This design was run with modified .lib files in place of the original ASAP7 PDK's. Gate delays, capacitances and power were changed (see the excerpt below), so these are not the results of the original ASAP7. The PDK's .lef, .gds and wire RC files are unchanged.

--- src/rtl/enc8b10b_pkg.sv ---
// Shared 8b/10b constants: idle K character, legal K codes, disparity values and
// the x/y code sets used to classify disparity and complement decisions.
package enc8b10b_pkg;

    localparam logic [7:0] K28_5  = 8'hBC;
    localparam logic       RD_NEG = 1'b0;
    localparam logic       RD_POS = 1'b1;

    // Legal K codes: K28.y for any y, plus Kx.7 for the x values in this set.
    localparam logic [4:0]  K_X28    = 5'd28;
    localparam logic [31:0] K_X7_SET = (32'd1 << 23) | (32'd1 << 27) | (32'd1 << 29) | (32'd1 << 30);

    localparam logic [31:0] U6_SET = (32'd1 << 0)  | (32'd1 << 1)  | (32'd1 << 2)  | (32'd1 << 4)  |
                                     (32'd1 << 8)  | (32'd1 << 15) | (32'd1 << 16) | (32'd1 << 23) |
                                     (32'd1 << 24) | (32'd1 << 27) | (32'd1 << 29) | (32'd1 << 30) |
                                     (32'd1 << 31);
    localparam logic [4:0]  A6_X   = 5'd7;
    localparam logic [7:0]  U4_SET = (8'd1 << 0) | (8'd1 << 4) | (8'd1 << 7);

    // Data x.7 values that need the alternate 4b code to avoid a run of five.
    localparam logic [31:0] S_NEG_SET = (32'd1 << 17) | (32'd1 << 18) | (32'd1 << 20);
    localparam logic [31:0] S_POS_SET = (32'd1 << 11) | (32'd1 << 13) | (32'd1 << 14);

endpackage

--- src/rtl/enc_disp_classify.sv ---
// Combinational classification of one character: legal-K check, complement
// selects, alternate-code select S and the running disparity after the character.
module enc_disp_classify
    import enc8b10b_pkg::*;
(
    input  logic [7:0] data,
    input  logic       k_in,
    input  logic       rd,
    output logic       k_eff,
    output logic       k_err,
    output logic       compls6,
    output logic       compls4,
    output logic       s_bit,
    output logic       rd_next
);

    logic [4:0] x;
    logic [2:0] y;
    logic       legal_k;
    logic       u6, a6, u4, a4, rd_mid;

    always_comb begin
        x       = data[4:0];
        y       = data[7:5];
        legal_k = (x == K_X28) | ((y == 3'd7) & K_X7_SET[x]);
        k_eff   = k_in & legal_k;
        k_err   = k_in & ~legal_k;

        u6 = U6_SET[x] | ((x == K_X28) & k_eff);
        a6 = (x == A6_X) & ~k_eff;
        u4 = U4_SET[y];
        a4 = (y == 3'd3) |
             (k_eff & (x == K_X28) & ((y == 3'd1) | (y == 3'd2) | (y == 3'd5) | (y == 3'd6)));

        compls6 = rd & (u6 | a6);
        rd_mid  = rd ^ u6;
        compls4 = rd_mid & (u4 | a4);
        rd_next = rd_mid ^ u4;

        s_bit = ((y == 3'd7) & ~k_eff & ((~rd_mid & S_NEG_SET[x]) | (rd_mid & S_POS_SET[x]))) |
                ((y == 3'd7) & k_eff);
    end

endmodule

--- src/rtl/enc_rd_ctrl.sv ---
// 8b/10b encoder front end: one registered output stage with ready/valid handshake
// and running-disparity tracking. Define ENC_RD_CTRL_IDLE_EN to fill bubbles with IDLE_K.
module enc_rd_ctrl
    import enc8b10b_pkg::*;
#(
    parameter logic       RD_INIT = 1'b0,
    parameter logic [7:0] IDLE_K  = K28_5
) (
    input  logic       clk,
    input  logic       rst_n,
    input  logic       in_valid,
    output logic       in_ready,
    input  logic [7:0] in_data,
    input  logic       in_k,
    output logic       out_valid,
    input  logic       out_ready,
    output logic [5:0] out_buf6,
    output logic [4:0] out_buf4,
    output logic       out_compls6,
    output logic       out_compls4,
    output logic       rd,
    output logic       k_err
);

    logic [7:0] c_data;
    logic       c_k;
    logic       load;
    logic       k_eff, k_err_c, compls6_c, compls4_c, s_c, rd_next;

    assign in_ready = ~out_valid | out_ready;

    // Idle character feeds the classifier whenever no input is offered; it only
    // reaches the register when the idle-fill build allows an empty-slot load.
    assign c_data = in_valid ? in_data : IDLE_K;
    assign c_k    = in_valid ? in_k    : 1'b1;

`ifdef ENC_RD_CTRL_IDLE_EN
    assign load = in_ready;
`else
    assign load = in_ready & in_valid;
`endif

    enc_disp_classify u_classify (
        .data    (c_data),
        .k_in    (c_k),
        .rd      (rd),
        .k_eff   (k_eff),
        .k_err   (k_err_c),
        .compls6 (compls6_c),
        .compls4 (compls4_c),
        .s_bit   (s_c),
        .rd_next (rd_next)
    );

    always_ff @(posedge clk or negedge rst_n) begin
        if (!rst_n) begin
            out_valid   <= 1'b0;
            out_buf6    <= '0;
            out_buf4    <= '0;
            out_compls6 <= 1'b0;
            out_compls4 <= 1'b0;
            k_err       <= 1'b0;
            rd          <= RD_INIT;
        end else if (in_ready) begin
            out_valid <= load;
            if (load) begin
                out_buf6    <= {k_eff, c_data[4:0]};
                out_buf4    <= {s_c, k_eff, c_data[7:5]};
                out_compls6 <= compls6_c;
                out_compls4 <= compls4_c;
                k_err       <= k_err_c;
                rd          <= rd_next;
            end
        end
    end

endmodule

--- config.mk ---
export PLATFORM = asap7
export DESIGN_NAME = enc_rd_ctrl
export DESIGN_NICKNAME = d
export VERILOG_FILES = /design/src/rtl/enc8b10b_pkg.sv /design/src/rtl/enc_disp_classify.sv /design/src/rtl/enc_rd_ctrl.sv
export SDC_FILE = /design/constraint.sdc
export NUM_CORES = 1
export LEC_CHECK = 0
export BUFFER_PORTS_ARGS = -buffer_cell BUFx2_ASAP7_75t_R
export CAP_MARGIN = 20
export CORE_MARGIN = 2
export CORE_UTILIZATION = 50
export CORNER = WC
export DETAILED_ROUTE_END_ITERATION = 10
export PLACE_DENSITY = 0.76
export SYNTH_ARGS = -nofsm -noshare
export SYNTH_HDL_FRONTEND = slang
export SYNTH_SLANG_ARGS = --single-unit
export WC_NLDM_LIB_FILES = /design/modified/asap7sc7p5t_AO_RVT_SS_nldm_211120.lib /design/modified/asap7sc7p5t_INVBUF_RVT_SS_nldm_220122.lib /design/modified/asap7sc7p5t_OA_RVT_SS_nldm_211120.lib /design/modified/asap7sc7p5t_SIMPLE_RVT_SS_nldm_211120.lib /design/modified/asap7sc7p5t_SEQ_RVT_SS_nldm_220123.lib
--- constraint.sdc ---
# times in ps, capacitances in fF
create_clock -name clk -period 985 [get_ports clk]
set_input_delay 197 -clock clk [delete_from_list [all_inputs] [get_ports clk]]
set_output_delay 197 -clock clk [all_outputs]
set_load 5 [all_outputs]
--- asap7_excerpts/config.mk ---
# Some lines of asap7/config.mk
# The design's config.mk overrides what is set with ?=.
export DONT_USE_CELLS          = *x1p*_ASAP7* *xp*_ASAP7*
export DONT_USE_CELLS          += SDF* ICG*
export IO_PLACER_H             ?= M4
export IO_PLACER_V             ?= M5
export PLACE_DENSITY ?= 0.60
export MIN_ROUTING_LAYER       ?= M2
export MIN_CLK_ROUTING_LAYER   ?= M4
export MAX_ROUTING_LAYER       ?= M7
--- asap7_excerpts/tech.lef ---
# Some lines of asap7/lef/asap7_tech_1x_201209.lef
LAYER M1
  TYPE ROUTING ;
  DIRECTION VERTICAL ;
  PITCH 0.036 ;
  WIDTH 0.018 ;
END M1
LAYER M2
  TYPE ROUTING ;
  DIRECTION HORIZONTAL ;
  WIDTH 0.018 ;
  PITCH 0.045 0.036 ;
END M2
LAYER M3
  TYPE ROUTING ;
  DIRECTION VERTICAL ;
  PITCH 0.036 ;
  WIDTH 0.018 ;
END M3
LAYER M4
  TYPE ROUTING ;
  DIRECTION HORIZONTAL ;
  PITCH 0.048 ;
  WIDTH 0.024 ;
END M4
LAYER M5
  TYPE ROUTING ;
  DIRECTION VERTICAL ;
  PITCH 0.048 ;
  WIDTH 0.024 ;
END M5
LAYER M6
  TYPE ROUTING ;
  DIRECTION HORIZONTAL ;
  PITCH 0.064 ;
  WIDTH 0.032 ;
END M6
LAYER M7
  TYPE ROUTING ;
  DIRECTION VERTICAL ;
  PITCH 0.064 ;
  WIDTH 0.032 ;
  TYPE ROUTING ;
  DIRECTION VERTICAL ;
END M7
# Some lines of asap7/lef/asap7sc7p5t_28_R_1x_220121a.lef
SITE asap7sc7p5t
  CLASS CORE ;
  SIZE 0.054 BY 0.270 ;
END asap7sc7p5t
--- asap7_excerpts/setRC.tcl ---
# Some lines of asap7/setRC.tcl
# kohm/um and fF/um, for estimates until the routed wires are extracted.
set_layer_rc -layer M2 -resistance 4.62311E-02 -capacitance 1.84542E-01
set_layer_rc -layer M3 -resistance 3.63251E-02 -capacitance 1.53955E-01
set_layer_rc -layer M4 -resistance 2.03083E-02 -capacitance 1.89434E-01
set_layer_rc -layer M5 -resistance 1.93005E-02 -capacitance 1.71593E-01
set_layer_rc -layer M6 -resistance 1.18619E-02 -capacitance 1.76146E-01
set_layer_rc -layer M7 -resistance 1.25311E-02 -capacitance 1.47030E-01
set_wire_rc -signal -resistance 3.23151E-02 -capacitance 1.73323E-01
set_wire_rc -clock -resistance 5.13971E-02 -capacitance 1.44549E-01
--- asap7_excerpts/modified/cells.lib ---
/* Modified .lib (not the original ASAP7 values) */
/* Excerpt of the modified library that the flow read. Cells: for some kinds of gate, the type with
   the most total area after synthesis (run 1). It also covers part of the worst setup path after
   layout (run 1). Some of that path's arcs have their delay table, with only the index points near
   the path's slews and loads. Further tables are examples, with their first few index points only.
   Units and nominal conditions, the same in each file, are given once. Other cells, attributes and
   tables are omitted. */
/* /design/modified/asap7sc7p5t_AO_RVT_SS_nldm_211120.lib (modified) */
library (asap7sc7p5t_AO_RVT_SS_nldm_211120) {
  delay_model : table_lookup;
  capacitive_load_unit (1,ff);
  leakage_power_unit : "1pW";
  time_unit : "1ps";
  voltage_unit : "1V";
  nom_voltage : 0.63;
  lu_table_template (delay_template_7x7_x1) {
    variable_1 : input_net_transition;
    variable_2 : total_output_net_capacitance;
  }
  power_lut_template (power_template_7x7_x1) {
    variable_1 : input_transition_time;
    variable_2 : total_output_net_capacitance;
  }
  cell (AO21x1_ASAP7_75t_R) {
    area : 0.08748;
    leakage_power () {
      value : 3366.65;
    }
    pin (Y) {
      direction : output;
      function : "(A1 * A2) + (B)";
      timing () {
        related_pin : "A1";
        timing_sense : positive_unate;
        timing_type : combinational;
        cell_rise (delay_template_7x7_x1) {
          index_1 ("5, 10, 20");
          index_2 ("0.72, 1.44, 2.88");
          values ( \
            "26.9834, 32.7253, 43.3041", \
            "28.3643, 34.1096, 44.6868", \
            "31.035, 36.7428, 47.3235" \
          );
        }
      }
      internal_power () {
        related_pin : "B";
        when : "(!A1 * !A2)";
        rise_power (power_template_7x7_x1) {
          index_1 ("5, 10");
          index_2 ("0.72, 1.44");
          values ( \
            "0.0685309, 0.0707791", \
            "0.0665458, 0.068881" \
          );
        }
      }
    }
    pin (A1) {
      direction : input;
      capacitance : 0.555666;
    }
    pin (A2) {
      direction : input;
      capacitance : 0.570512;
    }
    pin (B) {
      direction : input;
      capacitance : 0.571472;
    }
  }
}
/* /design/modified/asap7sc7p5t_INVBUF_RVT_SS_nldm_220122.lib (modified) */
library (asap7sc7p5t_INVBUF_RVT_SS_nldm_211120) {
  lu_table_template (delay_template_7x7_x1) {
    variable_1 : input_net_transition;
    variable_2 : total_output_net_capacitance;
  }
  cell (BUFx2_ASAP7_75t_R) {
    area : 0.0729;
    pin (Y) {
      direction : output;
      function : "A";
      timing () {
        related_pin : "A";
        timing_sense : positive_unate;
        timing_type : combinational;
        cell_rise (delay_template_7x7_x1) {
          index_1 ("40, 80, 160");
          index_2 ("2.88, 5.76");
          values ( \
            "64.6737, 79.5786", \
            "80.5982, 95.6984", \
            "102.728, 117.944" \
          );
        }
      }
    }
    pin (A) {
      direction : input;
      capacitance : 0.440655;
    }
  }
  cell (BUFx6f_ASAP7_75t_R) {
    area : 0.1458;
    leakage_power () {
      value : 8147.1;
    }
    pin (Y) {
      direction : output;
      function : "A";
    }
    pin (A) {
      direction : input;
      capacitance : 0.973739;
    }
  }
  cell (INVx1_ASAP7_75t_R) {
    area : 0.04374;
    leakage_power () {
      value : 1244.6;
    }
    pin (Y) {
      direction : output;
      function : "!A";
      timing () {
        related_pin : "A";
        timing_sense : negative_unate;
        timing_type : combinational;
        cell_rise (delay_template_7x7_x1) {
          index_1 ("80, 160, 320");
          index_2 ("0.72, 1.44, 2.88");
          values ( \
            "28.0664, 37.8016, 52.4202", \
            "36.7607, 50.254, 70.6803", \
            "47.7975, 66.3636, 94.0871" \
          );
        }
      }
    }
    pin (A) {
      direction : input;
      capacitance : 0.630855;
    }
  }
}
/* /design/modified/asap7sc7p5t_OA_RVT_SS_nldm_211120.lib (modified) */
library (asap7sc7p5t_OA_RVT_SS_nldm_211120) {
  lu_table_template (delay_template_7x7_x1) {
    variable_1 : input_net_transition;
    variable_2 : total_output_net_capacitance;
  }
  cell (OA211x2_ASAP7_75t_R) {
    area : 0.11664;
    leakage_power () {
      value : 3322.19;
    }
    pin (Y) {
      direction : output;
      function : "(A1 * B * C) + (A2 * B * C)";
      timing () {
        related_pin : "A1";
        timing_sense : positive_unate;
        timing_type : combinational;
        cell_rise (delay_template_7x7_x1) {
          index_1 ("5, 10, 20");
          index_2 ("1.44, 2.88, 5.76");
          values ( \
            "39.7256, 46.5763, 58.0439", \
            "41.1825, 48.0164, 59.4978", \
            "44.2918, 51.1457, 62.6071" \
          );
        }
      }
    }
    pin (A1) {
      direction : input;
      capacitance : 0.393691;
    }
    pin (A2) {
      direction : input;
      capacitance : 0.418821;
    }
    pin (B) {
      direction : input;
      capacitance : 0.3175;
    }
    pin (C) {
      direction : input;
      capacitance : 0.326386;
    }
  }
}
/* /design/modified/asap7sc7p5t_SIMPLE_RVT_SS_nldm_211120.lib (modified) */
library (asap7sc7p5t_SIMPLE_RVT_SS_nldm_211120) {
  lu_table_template (delay_template_7x7_x1) {
    variable_1 : input_net_transition;
    variable_2 : total_output_net_capacitance;
  }
  power_lut_template (power_template_7x7_x1) {
    variable_1 : input_transition_time;
    variable_2 : total_output_net_capacitance;
  }
  cell (AND3x1_ASAP7_75t_R) {
    area : 0.08748;
    leakage_power () {
      value : 2729.12;
    }
    pin (Y) {
      direction : output;
      function : "(A * B * C)";
      timing () {
        related_pin : "A";
        timing_sense : positive_unate;
        timing_type : combinational;
        cell_rise (delay_template_7x7_x1) {
          index_1 ("5, 10");
          index_2 ("0.72, 1.44");
          values ( \
            "40.1301, 47.4304", \
            "41.6449, 48.9021" \
          );
        }
      }
      internal_power () {
        related_pin : "C";
        rise_power (power_template_7x7_x1) {
          index_1 ("5, 10");
          index_2 ("0.72, 1.44");
          values ( \
            "0.0823864, 0.0854479", \
            "0.0804203, 0.0834138" \
          );
        }
      }
    }
    pin (A) {
      direction : input;
      capacitance : 0.411501;
    }
    pin (B) {
      direction : input;
      capacitance : 0.38335;
    }
    pin (C) {
      direction : input;
      capacitance : 0.382757;
    }
  }
  cell (MAJx2_ASAP7_75t_R) {
    area : 0.13122;
    leakage_power () {
      value : 2905.9;
    }
    pin (Y) {
      direction : output;
      function : "(A * B) + (A * C) + (B * C)";
      timing () {
        related_pin : "A";
        timing_sense : positive_unate;
        timing_type : combinational;
        cell_rise (delay_template_7x7_x1) {
          index_1 ("5, 10, 20");
          index_2 ("1.44, 2.88, 5.76");
          values ( \
            "28.539, 33.8396, 43.0186", \
            "29.9119, 35.1977, 44.3878", \
            "32.7892, 38.0634, 47.2361" \
          );
        }
      }
    }
    pin (A) {
      direction : input;
      capacitance : 0.55588;
    }
    pin (B) {
      direction : input;
      capacitance : 1.04623;
    }
    pin (C) {
      direction : input;
      capacitance : 0.882621;
    }
  }
  cell (NAND2x1_ASAP7_75t_R) {
    area : 0.08748;
    leakage_power () {
      value : 1733.83;
    }
    pin (Y) {
      direction : output;
      function : "(!A) + (!B)";
      timing () {
        related_pin : "A";
        timing_sense : negative_unate;
        timing_type : combinational;
        cell_rise (delay_template_7x7_x1) {
          index_1 ("5, 10, 20");
          index_2 ("0.72, 1.44");
          values ( \
            "22.0405, 29.0292", \
            "24.4614, 31.5102", \
            "29.6704, 36.6764" \
          );
        }
      }
    }
    pin (A) {
      direction : input;
      capacitance : 0.82316;
    }
    pin (B) {
      direction : input;
      capacitance : 0.822755;
    }
  }
  cell (NOR2x1_ASAP7_75t_R) {
    area : 0.08748;
    leakage_power () {
      value : 1704.19;
    }
    pin (Y) {
      direction : output;
      function : "(!A * !B)";
      timing () {
        related_pin : "A";
        timing_sense : negative_unate;
        timing_type : combinational;
        cell_rise (delay_template_7x7_x1) {
          index_1 ("5, 10, 20");
          index_2 ("0.72, 1.44");
          values ( \
            "20.4987, 27.3344", \
            "22.8979, 29.7843", \
            "27.0512, 33.989" \
          );
        }
      }
    }
    pin (A) {
      direction : input;
      capacitance : 0.761566;
    }
    pin (B) {
      direction : input;
      capacitance : 0.77408;
    }
  }
  cell (OR2x2_ASAP7_75t_R) {
    area : 0.08748;
    leakage_power () {
      value : 3974.7;
    }
    pin (Y) {
      direction : output;
      function : "(A) + (B)";
      timing () {
        related_pin : "A";
        timing_sense : positive_unate;
        timing_type : combinational;
        cell_rise (delay_template_7x7_x1) {
          index_1 ("5, 10, 20");
          index_2 ("1.44, 2.88");
          values ( \
            "29.9503, 36.0425", \
            "32.1123, 38.1987", \
            "36.2089, 42.2796" \
          );
        }
      }
    }
    pin (A) {
      direction : input;
      capacitance : 0.477764;
    }
    pin (B) {
      direction : input;
      capacitance : 0.491689;
    }
  }
  cell (TIEHIx1_ASAP7_75t_R) {
    area : 0.04374;
    leakage_power () {
      value : 1.9862;
    }
    pin (H) {
      direction : output;
      function : "1";
    }
  }
  cell (XOR2x2_ASAP7_75t_R) {
    area : 0.16038;
    leakage_power () {
      value : 6846.38;
    }
    pin (Y) {
      direction : output;
      function : "(A * !B) + (!A * B)";
      timing () {
        related_pin : "A";
        timing_sense : positive_unate;
        timing_type : combinational;
        when : "!B";
        cell_rise (delay_template_7x7_x1) {
          index_1 ("5, 10");
          index_2 ("1.44, 2.88");
          values ( \
            "41.4676, 49.1323", \
            "43.2961, 50.9444" \
          );
        }
      }
    }
    pin (A) {
      direction : input;
      capacitance : 0.83031;
    }
    pin (B) {
      direction : input;
      capacitance : 0.883133;
    }
  }
}
/* /design/modified/asap7sc7p5t_SEQ_RVT_SS_nldm_220123.lib (modified) */
library (asap7sc7p5t_SEQ_RVT_SS_nldm_220123) {
  lu_table_template (delay_template_7x7) {
    variable_1 : input_net_transition;
    variable_2 : total_output_net_capacitance;
  }
  power_lut_template (passive_power_template_7x1) {
    variable_1 : input_transition_time;
  }
  cell (DFFASRHQNx1_ASAP7_75t_R) {
    area : 0.37908;
    leakage_power () {
      value : 9250.14;
    }
    pin (QN) {
      direction : output;
      function : "IQN";
      timing () {
        related_pin : "CLK";
        timing_sense : non_unate;
        timing_type : rising_edge;
        cell_fall (delay_template_7x7) {
          index_1 ("20, 40, 80");
          index_2 ("2.88, 5.76");
          values ( \
            "155.395, 184.569", \
            "165.213, 194.367", \
            "180.908, 210.092" \
          );
        }
      }
    }
    pin (CLK) {
      direction : input;
      capacitance : 0.342846;
      internal_power () {
        when : "(!D * !RESETN * !SETN * !QN)";
        rise_power (passive_power_template_7x1) {
          index_1 ("5, 10, 20");
          values ( \
            "0.241986, 0.240193, 0.237355" \
          );
        }
      }
    }
    pin (D) {
      direction : input;
      capacitance : 0.416971;
    }
    pin (RESETN) {
      direction : input;
      capacitance : 0.55618;
    }
    pin (SETN) {
      direction : input;
      capacitance : 0.810864;
    }
    ff (IQN,IQNN) {
      clear : "!SETN";
      clocked_on : "CLK";
      next_state : "!D";
      preset : "!RESETN";
    }
  }
}
(results with the modified .lib)
Yosys cells after proc, flatten, opt, wreduce, memory -nomap -nowiden --
Memory sizes are Yosys's and may differ from the RTL's. Cells that the tools add are included.
Operators by class: $lt $le $gt $ge 2, eq/ne operators 8, mux-type cells 7, bitwise logic cells 31, reduce and logical (&&, ||, !) cells 1
Operators with widths (number):
- $and 1x1->1 | 14
- $or 1x1->1 | 11
- $eq 3x3->1 const B | 3
- $mux 8 | 1
- $eq 3x2->1 const B | 2
- $lt 5x6->1 const B | 1
- $mux 1 | 6
- $eq 5x3->1 const B | 1
- $eq 5x5->1 const B | 1
- $lt 3x4->1 const B | 1
- $not 1->1 | 4
- $eq 3x1->1 const B | 1
- $reduce_and 2->1 | 1
- $xor 1x1->1 | 2
Word-level totals: flip-flop bits (word level) 16, bits in read-only memories 136, input bits 13, output and inout port bits 17, word-level logic and storage cells 61, memories kept 5
Memory list:
- (name not given) | depth 32, width 1, rd ports 1, clocked after memory_dff 0, wr ports 0, RTL line enc_disp_classify.sv:25 | legal_k = (x == K_X28) | ((y == 3'd7) & K_X7_SET[x]);
- (name not given) | depth 32, width 1, rd ports 1, clocked after memory_dff 0, wr ports 0, RTL line enc_disp_classify.sv:40 | s_bit = ((y == 3'd7) & ~k_eff & ((~rd_mid & S_NEG_SET[x]) | (rd_mid & S_POS_SET[x]))) |
- (name not given) | depth 32, width 1, rd ports 1, clocked after memory_dff 0, wr ports 0, RTL line enc_disp_classify.sv:40
- (name not given) | depth 32, width 1, rd ports 1, clocked after memory_dff 0, wr ports 0, RTL line enc_disp_classify.sv:29 | u6 = U6_SET[x] | ((x == K_X28) & k_eff);
- (name not given) | depth 8, width 1, rd ports 1, clocked after memory_dff 0, wr ports 0, RTL line enc_disp_classify.sv:31 | u4 = U4_SET[y];

Logic depth before layout (Yosys ltp) --
Gate-level depths: netlist (run 1).
word-level depth 14, gate-level depth with buffers 7, depth with buffers taken out 6

Hierarchy --
Synthesis (run 1) repeated with hierarchy kept, for this count alone.
Second synthesis, totals: cells, all modules 131, area, all modules 16.636 um^2
Modules (own cells, without submodules):
- enc_rd_ctrl | times used 1, cells an instance 79, area each 11.300 um^2, seq. area each 5.686 um^2
- enc_disp_classify | times used 1, cells an instance 52, area each 5.336 um^2, seq. area each 0.000 um^2

Least setup slack after synthesis (run 1) --
OpenSTA, ideal clock, no wires.
path kind input to register, start point in in_data[2], end point reg rd, library setup time 48.4 ps, arrival time 533.7 ps, required time 936.6 ps, slack 403.0 ps, stages 7, path buffers 1, cells stage by stage BUFx6f > MAJx2 > OR4x1 > NAND3x1 > OA211x2 > XNOR2x1 > AO21x2
Between the ends: cells in the longest elaborated chain, start to end 10, elaborated cells on any way between the ends 13, classes of those cells eq/ne: 1; mux: 3; bitwise: 7; memory: 2
Ends and longest elaborated chain:
- from (decl) | RTL line enc_rd_ctrl.sv:13 | input logic [7:0] in_data,
- $mux 8 * | RTL line enc_rd_ctrl.sv:34 | assign c_data = in_valid ? in_data : IDLE_K;
- $mem_v2 32x1
- $mux 1 (not written as such) | RTL line enc_disp_classify.sv:25
- $and 1x1->1 | RTL line enc_disp_classify.sv:25
- $or 1x1->1 | RTL line enc_disp_classify.sv:25
- $and 1x1->1 | RTL line enc_disp_classify.sv:26 | k_eff = k_in & legal_k;
- $and 1x1->1 | RTL line enc_disp_classify.sv:29
- $or 1x1->1 * | RTL line enc_disp_classify.sv:29
- $xor 1x1->1 * | RTL line enc_disp_classify.sv:36 | rd_mid = rd ^ u6;
- $xor 1x1->1 * | RTL line enc_disp_classify.sv:38 | rd_next = rd_mid ^ u4;
- to (signal assigned) | RTL line enc_rd_ctrl.sv:72 | rd <= rd_next;
- to (decl) | RTL line enc_rd_ctrl.sv:21 | output logic rd,
Every way passes the cells marked *; elsewhere a longest branch is shown, timed or not. The select of a mux whose other input is x is not followed. A chain may end at the register's enable or synchronous reset.

Worst setup path in the final report (run 1) --
start point reg rd, end point out rd
No word-level cell between the ends.

Use of the excerpt's cells after synthesis (run 1) --
Cells by type:
- DFFASRHQNx1 | number 15, area of all instances 5.686 um^2
- AND3x1 | number 15, area of all instances 1.312 um^2
- AO21x1 | number 14, area of all instances 1.225 um^2
- INVx1 | number 21, area of all instances 0.919 um^2
- BUFx6f | number 4, area of all instances 0.583 um^2
- OA211x2 | number 5, area of all instances 0.583 um^2
- NOR2x1 | number 6, area of all instances 0.525 um^2
- NAND2x1 | number 5, area of all instances 0.437 um^2
- XOR2x2 | number 2, area of all instances 0.321 um^2
- BUFx2 | number 4, area of all instances 0.292 um^2
- OR2x2 | number 3, area of all instances 0.262 um^2
- MAJx2 | number 1, area of all instances 0.131 um^2
- TIEHIx1 | number 1, area of all instances 0.044 um^2
- types not in the excerpt (21) | number 32, area of all instances 3.937 um^2
- all cells | number 128, area of all instances 16.257 um^2

Worst setup path after layout (run 1), arc by arc --
Extracted parasitics: loads include the wires, and delays are computed at the effective capacitance, not at the whole load.
Start of the path: path kind register to output, clock arrival at the launching flip-flop 99.4 ps
Arc by arc:
- DFFASRHQNx1 | timing arc CLK to QN, edge in and out rise to fall, input wire delay 0.0 ps, slew at the input 59.4 ps, load 4.46 fF, cell delay 188.4 ps, arrival at the output 287.8 ps
- INVx1 | timing arc A to Y, edge in and out fall to rise, input wire delay 0.7 ps, slew at the input 111.6 ps, load 2.22 fF, cell delay 51.8 ps, arrival at the output 340.2 ps
- BUFx2 | timing arc A to Y, edge in and out rise to rise, input wire delay 0.2 ps, slew at the input 64.5 ps, load 5.30 fF, cell delay 86.7 ps, arrival at the output 427.2 ps
At the end point: arrival time 427.8 ps, required time 788.0 ps, slack 360.2 ps

(results with the modified .lib)
==> results.sh, run 1 <==
export IMPL_drtIter0Drc=49
export IMPL_max_cap_violations=0
export IMPL_slew_violations=0
export IMPL_post_drt_wl_per_cell_um=1.62
export IMPL_start_util_pct=53.6
export IMPL_hp_class="in -> async"
export IMPL_cp_arrival_ps=428
export IMPL_layout_drive_gt1_share_pct=34.9
export IMPL_cpPeakStageDelay_ps=188
export IMPL_hold_viol_final=0
export IMPL_wl_m3_um=161
export IMPL_synth_most_common_cell="INVx1"
export IMPL_synth_top_area_share_pct=35.0
export IMPL_grt_max_degree=23
export IMPL_grt_util_m4_pct=1.83
export IMPL_grtUsagem3_pct=8.02
export IMPL_cts_tree="done"
export IMPL_vias=1267
export IMPL_grt_total_usage_pct=4.32
export IMPL_ant_nets=0
export IMPL_m4_length_um=33
export IMPL_core_area_um2=30.3
export IMPL_fp_dieArea_um2=94.1
export IMPL_required_ps=788
export IMPL_slew_headroom_pct=24.5
export IMPL_die_w_um=9.70
export IMPL_grt_busiest_layer="M2"
export IMPL_ioPinCount=30
export IMPL_fin_setup_tns_ps=0
export IMPL_yosysSeqAreaShare_pct=35.0
export IMPL_clk_pin_slew_worst_paths_ps=59
export IMPL_hold_buffers=0
export IMPL_drc=0
export IMPL_wl_m2_um=112
export IMPL_dr_pass1_iters=2
export IMPL_p_per_area_nw_per_um2=2230
export IMPL_fin_skew_ps=6.40
export IMPL_crit_slowest_cell="DFFASRHQNx1"
export IMPL_synth_top_cells_by_area="DFFASRHQNx1 (35%), AND3x1 (8.1%), AO21x1 (7.5%), INVx1 (5.7%), BUFx6f (3.6%)"
export IMPL_cts_made_buffers=3
export IMPL_nNetsFinal=180
export IMPL_status="finished, final reports clean"
export IMPL_rows=20
export IMPL_fin_area_um2=19.6
export IMPL_min_period_over_period_pct=63.4
export IMPL_fmax_mhz=1600
export IMPL_clock_path_buffers=2
export IMPL_io_buffers=29
export IMPL_htreeDepth=1
export IMPL_irDropWorstVdd_mv=1.40
export IMPL_min_period_ps=625
export IMPL_rsz0062_at_grt="no"
export IMPL_yosysUniqueCellTypes=34
export IMPL_grtUsagem2_pct=8.57
export IMPL_grt_pass1_vias=1161
export IMPL_cp_end_kind="output port"
export IMPL_viasPerCell=6.15
export IMPL_setup_ws_ps=360
export IMPL_path_cells="INVx1 > BUFx2"
export IMPL_synth_async_reset_ratio_pct=100
export IMPL_setup_viol=0
export IMPL_insertion_delay_ps=100
export IMPL_path_class="reg -> out"
export IMPL_cts_resized=0
export IMPL_postRouteWirelength_um=334
export IMPL_crit_fanout=5
export IMPL_dp_hpwl_um=262
export IMPL_ys_ff_latch=15
export IMPL_synth_ff_type="DFFASRHQNx1"
export IMPL_postCtsSetupBuffers=0
export IMPL_final_util_pct=64.7
export IMPL_grt_pass1_wl_um=546
export IMPL_syn_area_um2=16.3
export IMPL_cp_start_kind="register"
export IMPL_avgSynthCellArea_um2=0.127
export IMPL_ys_top_cells_by_count="INVx1 (21), AND3x1 (15), DFFASRHQNx1 (15), AO21x1 (14)"
export IMPL_root_buffer="BUFx2"
export IMPL_worstMarginPinSlew_ps=241
export IMPL_overflow=0
export IMPL_placed_cell_area_um2=19.2
export IMPL_leakage_nw=324
export IMPL_synthToLayoutAreaGrowth_pct=20.6
export IMPL_gp_congestion=0.527
export IMPL_cts_sinks=15
export IMPL_dieHeight_um=9.70
export IMPL_p_total_w=0.0000438
export IMPL_diodes=0
export IMPL_synth_area_leader_cell="DFFASRHQNx1"
export IMPL_place_worst_setup_slack_ps=295
export IMPL_synthCells=128
export IMPL_yosys_warnings=1
registers in the layout (all words and copies together), names as in the netlist:
register and count:
out_buf4 5, out_compls6 1, out_compls4 1, rd 1
out_buf6 5, k_err 1, out_valid 1
through the flow:
| stage | instances | hold slack (ps) |
|---|---|---|
| global placement | 202 | 113 |
| global route | 206 | 80.4 |
| detailed placement | 202 | 113 |
| floorplan | 142 | 108 |
| CTS | 206 | 86.1 |
| finish | 206 | 86.1 |
cell families after synthesis:
kind of cell	Yosys count	synth area share, %
DFF	15	35.0
other	1	0.269
AOI/OAI and AO/OA	32	22.1
buffers and inverters	30	11.6
adders and majority gates	1	0.807
and+or+nand+nor	45	26.3
xor gates and xnor gates	4	4.04
power breakdown:
| group | leakage [nW] | switching, W | internal (W) |
|---|---|---|---|
| Combinational | 235 | 0.0000107 | 0.00000719 |
| Clock | 10.2 | 0.00000417 | 0.00000461 |
| Sequential | 78.8 | 0.00000110 | 0.0000156 |
| Total | 324 | 0.0000160 | 0.0000274 |
layout make-up:
class / instances / area [um2]
tie cells: 15 / 0.656
multi-input cells: 82 / 8.65
well taps: 40 / 1.17
fillers: 177 / 10.7
flip-flops and latches: 15 / 5.69
repair buffers: 29 / 2.11
clock buffers: 4 / 0.423
inverters: 21 / 0.919
worst max-delay path, delay by kind of cell, from the launching register on:
family	cells	cell delay, ps
flip-flops	1	188
buffers and inverters	2	139
worst paths after layout:
kind	depth (start not counted)	to	start	slack (ps)
worst max register to register	4	rd	out_valid	481
max in group asynchronous	1	out_buf6[2]	rst_n	854
min in group clk	1	out_buf4[3]	out_buf4[3]	110
worst min register to register	1	out_buf4[3]	out_buf4[3]	110
worst min-delay path	1	out_compls6	rst_n	86
worst max-delay path	2	rd	rd	360
per-layer routing:
metal	share of wire [%]	up-vias
M1	-	490
M2	34	663
M3	48	89
M4	9.9	25
M5	8.4	0
M6	0	0
M7	0	-
placed cells by master, fill, tap and decap left out:
master,netlist,final
BUFx2,4,32
INVx1,21,21
AND3x1,15,15
DFFASRHQNx1,15,15
TIEHIx1,1,15
AO21x1,14,14
AND2x2,6,6
NOR2x1,6,6
NAND2x1,5,5
OA211x2,5,5
OR2x2,3,3
XOR2x2,2,2
OAI21x1,2,2
AND4x2,2,2
NAND3x1,2,2
OR3x1,2,2
OA21x2,2,2
AOI21x1,2,2
XNOR2x2,1,1
AND5x1,1,1
AO221x1,1,1
NOR3x1,1,1
MAJx2,1,1
OR4x1,1,1
AO31x2,1,1
AO222x2,1,1
AO22x1,1,1
AOI211x1,1,1
XNOR2x1,1,1
AO21x2,1,1
AND4x1,1,1
OAI22x1,1,1
BUFx10,0,1
(Power assumes the default switching activity.)
==> run 2, diff against run 1 <==
--- a/config.mk
+++ b/config.mk
@@ -8,10 +8,10 @@
 export BUFFER_PORTS_ARGS = -buffer_cell BUFx2_ASAP7_75t_R
 export CAP_MARGIN = 20
 export CORE_MARGIN = 2
-export CORE_UTILIZATION = 50
+export CORE_UTILIZATION = 49
 export CORNER = WC
 export DETAILED_ROUTE_END_ITERATION = 10
-export PLACE_DENSITY = 0.76
+export PLACE_DENSITY = 0.77
 export SYNTH_ARGS = -nofsm -noshare
 export SYNTH_HDL_FRONTEND = slang
 export SYNTH_SLANG_ARGS = --single-unit
==> constraint.sdc (replaced) <==
# times in ps, capacitances in fF
create_clock -name clk -period 565 [get_ports clk]
set_input_delay 113 -clock clk [delete_from_list [all_inputs] [get_ports clk]]
set_output_delay 113 -clock clk [all_outputs]
set_load 5 [all_outputs]
(results with the modified .lib)
==> run 2 against run 1 <==
Wire length fell by 0.30%. Sequential share of layout area fell by 0.51 points. Non-clock buffer count rose by 4. Register-to-register slack got worse by 380 ps. Via count fell by 1.3%. Sequential power rose by 74%. Total power rose by 73%. First-iteration DRC count fell by 2.0%. Critical path type unchanged. Largest cell class unchanged. Largest power group unchanged. Highest routed layer unchanged.
==> results.sh, run 2 (synthesis results as in run 1) <==
export IMPL_path_buf_inv=2
export IMPL_vias=1251
export IMPL_timing_rr_start="rd"
export IMPL_rr_worst_depth=6
export IMPL_gp_congestion=0.519
export IMPL_worstMarginPinSlew_ps=128
export IMPL_min_period_over_period_pct=93.1
export IMPL_cpPeakStageDelay_ps=184
export IMPL_endpoint="rd"
export IMPL_hold_viol_final=0
export IMPL_postCtsSetupBuffers=0
export IMPL_max_cap_violations=0
export IMPL_fin_cells=210
export IMPL_cts_tree="done"
export IMPL_reg2reg_slack_ps=97
export IMPL_crit_fanout=5
export IMPL_dpl_cell_count=206
export IMPL_cp_end_kind="output port"
export IMPL_grt_total_usage_pct=4.40
export IMPL_slew_violations=0
export IMPL_drc=0
export IMPL_p_per_area_nw_per_um2=3800
export IMPL_post_drt_wl_per_cell_um=1.59
export IMPL_core_area_um2=30.6
export IMPL_path_cells="INVx1 > BUFx2"
export IMPL_cts_made_buffers=3
export IMPL_required_ps=452
export IMPL_dieHeight_um=9.76
export IMPL_setup_viol=0
export IMPL_io_buffers=29
export IMPL_cp_arrival_ps=413
export IMPL_root_buffer="BUFx2"
export IMPL_nNetsFinal=184
export IMPL_rows=20
export IMPL_drtIter0Drc=48
export IMPL_mostFrequentLayoutCell="BUFx2"
export IMPL_cpLargestDelayFamily="flip-flops"
export IMPL_ant_nets=0
export IMPL_slew_headroom_pct=59.9
export IMPL_grt_pass1_wl_um=577
export IMPL_leakage_nw=332
export IMPL_synthToLayoutAreaGrowth_pct=22.8
export IMPL_cp_num_cells=2
export IMPL_final_util_pct=65.2
export IMPL_path_class="reg -> out"
export IMPL_ioPinCount=30
export IMPL_clock_path_buffers=2
export IMPL_clk_pin_slew_worst_paths_ps=58
export IMPL_grt_max_degree=16
export IMPL_rsz0062_at_grt="no"
export IMPL_cp_start_kind="register"
export IMPL_cts_resized=0
export IMPL_fin_area_um2=20.0
export IMPL_layout_drive_gt1_share_pct=36.5
export IMPL_htreeDepth=1
export IMPL_hp_class="in -> async"
export IMPL_grt_pass1_vias=1194
export IMPL_min_period_ps=526
export IMPL_cts_sinks=15
export IMPL_fmax_mhz=1900
export IMPL_mostFrequentLayoutCells="BUFx2 (32), INVx1 (21), AND3x1 (15), DFFASRHQNx1 (15), TIEHIx1 (15)"
export IMPL_r2r_end="rd"
export IMPL_hold_buffers=0
export IMPL_dr_pass1_iters=2
export IMPL_postRouteWirelength_um=333
export IMPL_die_w_um=9.76
export IMPL_crit_slowest_cell="DFFASRHQNx1"
export IMPL_fp_dieArea_um2=95.2
export IMPL_fin_skew_ps=6.06
export IMPL_insertion_delay_ps=95
export IMPL_crit_start="rd"
export IMPL_dp_hpwl_um=277
export IMPL_status="finished, final reports clean"
export IMPL_wl_m3_um=161
export IMPL_wl_m2_um=116
export IMPL_overflow=0
export IMPL_m4_length_um=32
export IMPL_top_regs="out_buf4 (5), out_buf6 (5)"
export IMPL_start_util_pct=53.1
export IMPL_viasPerCell=5.96
export IMPL_irDropWorstVdd_mv=2.25
export IMPL_placed_cell_area_um2=19.5
export IMPL_diodes=0
export IMPL_fin_setup_tns_ps=0
## run 2: cell types whose count changed in the layout (fill, tap and decap cells not counted)
cell   change
BUFx3      +4
## run 2: routing by layer
metal  GRT usage, %  part of all wire [%]
M7                0                     0
M2             9.37                    35
M4             1.58                   9.6
M6                0                     0
M3             8.65                    48
M5             1.77                   6.3
## run 2: stage by stage
stage	power [W]	setup slack [ps]	hold WS, ps
floorplan	0.0000550	67.0	72.9
global placement	0.0000617	16.1	114
detailed placement	0.0000621	7.68	114
CTS	0.0000766	35.1	8.02
global route	0.0000794	19.6	3.53
finish	0.0000758	39.2	8.36
## run 2: where the power goes
part / total (W) / switching (W) / internal (W)
combinational: 0.0000319 / 0.0000188 / 0.0000128
sequential: 0.0000292 / 0.00000186 / 0.0000272
clock: 0.0000148 / 0.00000676 / 0.00000802
## run 2: how the worst min path moves through the flow
stage,to,slack [ps]
after global placement,out_buf4[3],114
after CTS,out_buf6[0],8
final,out_buf6[0],8
after floorplan,k_err,73
after detailed placement,out_buf4[3],114
after global routing,out_buf6[0],4
## run 2: layout make-up
cell class	count	area, um2
clock buffers	4	0.423
flip-flops and latches	15	5.69
fillers	186	10.7
tie cells	15	0.656
inverters	21	0.919
repair buffers	33	2.46
well taps	40	1.17
multi-input cells	82	8.65
## run 2: worst reg2reg max path: cells and delay by family (launching register included)
kind	cells	stage delay (ps)
xor gates and xnor gates	1	30
DFF	1	175
and+or+nand+nor	1	69
AOI/OAI and AO/OA	4	168
==> run 3, diff against run 2 <==
--- a/config.mk
+++ b/config.mk
@@ -11,7 +11,7 @@
 export CORE_UTILIZATION = 49
 export CORNER = WC
 export DETAILED_ROUTE_END_ITERATION = 10
-export PLACE_DENSITY = 0.77
+export PLACE_DENSITY = 0.81
 export SYNTH_ARGS = -nofsm -noshare
 export SYNTH_HDL_FRONTEND = slang
 export SYNTH_SLANG_ARGS = --single-unit
(results with the modified .lib)
==> run 3 against run 2 <==
Sequential power about the same. Worst hold slack improved by 0.63 ps. Utilization decreased by 1.0 points. Critical path depth unchanged. Count of clock-buffer cells in the layout unchanged. Combinational power about the same. Clock power decreased by 28%. Clock skew decreased by 0.085 ps. First-iteration DRC count increased by 19%. Register-to-register slack got worse by 5 ps. Via count increased by 1.3%. Wire length increased by 0.90%. Largest cell class unchanged.
==> results.sh, run 3 (synthesis results as in run 1) <==
export IMPL_status="finished, final reports clean"
export IMPL_vias=1267
export IMPL_overflow=0
export IMPL_irDropWorstVdd_mv=2.76
export IMPL_path_buf_inv=2
export IMPL_fin_area_um2=19.7
export IMPL_cts_made_buffers=3
export IMPL_cts_resized=0
export IMPL_path_class="reg -> out"
export IMPL_switchingPower_w=0.0000270
export IMPL_p_per_area_nw_per_um2=3640
export IMPL_wl_m2_um=119
export IMPL_grtUsagem3_pct=8.87
export IMPL_fin_skew_ps=5.97
export IMPL_slew_violations=0
export IMPL_cpLargestDelayFamily="flip-flops"
export IMPL_power_frac_clock_pct=14.8
export IMPL_dpl_cell_count=204
export IMPL_cpPeakStageDelay_ps=182
export IMPL_comb_power_share_pct=44.5
export IMPL_start_util_pct=53.1
export IMPL_min_period_over_period_pct=93.4
export IMPL_cp_start_kind="register"
export IMPL_grt_util_m4_pct=1.96
export IMPL_cts_tree="done"
export IMPL_fin_setup_tns_ps=0
export IMPL_ioPinCount=30
export IMPL_grt_pass1_vias=1174
export IMPL_mostFrequentLayoutCells="BUFx2 (33), INVx1 (21), AND3x1 (15), DFFASRHQNx1 (15), TIEHIx1 (15)"
export IMPL_grt_max_degree=17
export IMPL_dp_hpwl_um=280
export IMPL_top_regs="out_buf4 (5), out_buf6 (5)"
export IMPL_placed_cell_area_um2=19.4
export IMPL_crit_fanout=5
export IMPL_cp_arrival_ps=415
export IMPL_synthToLayoutAreaGrowth_pct=20.9
export IMPL_setup_ws_ps=37.3
export IMPL_seqPwrFrac_pct=40.7
export IMPL_setup_viol=0
export IMPL_clock_path_buffers=2
export IMPL_io_buffers=29
export IMPL_layout_drive_gt1_share_pct=35.7
export IMPL_htreeDepth=1
export IMPL_insertion_delay_ps=94
export IMPL_postRouteWirelength_um=336
export IMPL_crit_slowest_cell="DFFASRHQNx1"
export IMPL_fin_cells=208
export IMPL_path_cells="INVx1 > BUFx2"
export IMPL_postCtsSetupBuffers=0
export IMPL_fmax_mhz=1890
export IMPL_required_ps=452
export IMPL_hold_buffers=0
export IMPL_rows=20
export IMPL_cp_end_kind="output port"
export IMPL_place_worst_setup_slack_ps=3.49
export IMPL_slew_headroom_pct=61.4
export IMPL_m4_length_um=26
export IMPL_whs_ps=8.98
export IMPL_root_buffer="BUFx2"
export IMPL_die_w_um=9.76
export IMPL_grt_pass1_wl_um=560
export IMPL_mostFrequentLayoutCell="BUFx2"
export IMPL_cts_sinks=15
export IMPL_core_area_um2=30.6
export IMPL_rsz0062_at_grt="no"
export IMPL_drc=0
export IMPL_grtUsagem2_pct=8.41
export IMPL_hold_viol_final=0
export IMPL_hp_class="in -> async"
export IMPL_p_int_w=0.0000443
export IMPL_ant_nets=0
export IMPL_worstMarginPinSlew_ps=123
export IMPL_diodes=0
export IMPL_leakage_nw=324
export IMPL_p_sw_share_pct=37.7
export IMPL_max_cap_violations=0
export IMPL_fp_dieArea_um2=95.2
export IMPL_viasPerCell=6.09
export IMPL_dr_pass1_iters=3
export IMPL_gp_congestion=0.525
export IMPL_grt_total_usage_pct=4.31
export IMPL_clk_pin_slew_worst_paths_ps=51
export IMPL_post_drt_wl_per_cell_um=1.62
export IMPL_grt_busiest_layer="M3"
export IMPL_dieHeight_um=9.76
export IMPL_drtIter0Drc=57
export IMPL_nNetsFinal=182
export IMPL_wl_m3_um=166
export IMPL_min_period_ps=528
export IMPL_n_fill_cell=177
[run 3: changes by cell type in the layout (fill, tap and decap cells not counted)]
cell | before | now
BUFx10 | 1 | 0
BUFx2 | 32 | 33
BUFx3 | 4 | 2
[run 3: worst paths after layout]
| kind | startpoint | to | slack [ps] | cells past startpoint |
|---|---|---|---|---|
| max | rd | rd | 37 | 2 |
| min | rst_n | out_compls6 | 9 | 1 |
| max reg2reg | rd | rd | 92 | 6 |
| min reg2reg | out_buf4[3] | out_buf4[3] | 111 | 1 |
| max in group asynchronous | rst_n | out_valid | 513 | 1 |
| min in group clk | in_data[7] | out_buf4[2] | 72 | 3 |
[run 3: worst register-to-register path, stage delays in order (launching register included)]
cell and delay (ps):
DFFASRHQNx1 173, AND3x1 70, OA21x2 38, AOI21x1 15, OA211x2 78, XNOR2x1 31
AO21x2 40
[run 3: final cells by class]
type                       instances  area, um2  share of cell area, %
tap                               40       1.17                   5.93
timing repair buffer              31       2.29                   11.6
clock buffer                       4      0.292                   1.48
multi-input combinational         82       8.65                   44.0
tie                               15      0.656                   3.34
sequential                        15       5.69                   28.9
inverter                          21      0.919                   4.67
[run 3: stage by stage]
| stage | util, % | total power (W) |
|---|---|---|
| after detailed placement | 63.2 | 0.0000620 |
| after global placement | 63.2 | 0.0000614 |
| after CTS | 64.2 | 0.0000722 |
| final | 64.2 | 0.0000716 |
| after global routing | 64.2 | 0.0000747 |
| after floorplan | - | 0.0000550 |
[run 3: routing by layer]
metal,share of wire (%),up-vias
M1,-,495
M2,35,655
M3,49,90
M4,7.7,25
M5,7.1,2
M6,0,0
M7,0,-
[run 3: power by group through the flow]
stage                     Clock (W)  Sequential (W)  Combinational, W
final                     0.0000106       0.0000292         0.0000319
after global routing      0.0000119       0.0000294         0.0000335
after CTS                 0.0000108       0.0000292         0.0000322
after detailed placement          0       0.0000299         0.0000321
after global placement            0       0.0000299         0.0000315
after floorplan                   0       0.0000296         0.0000254
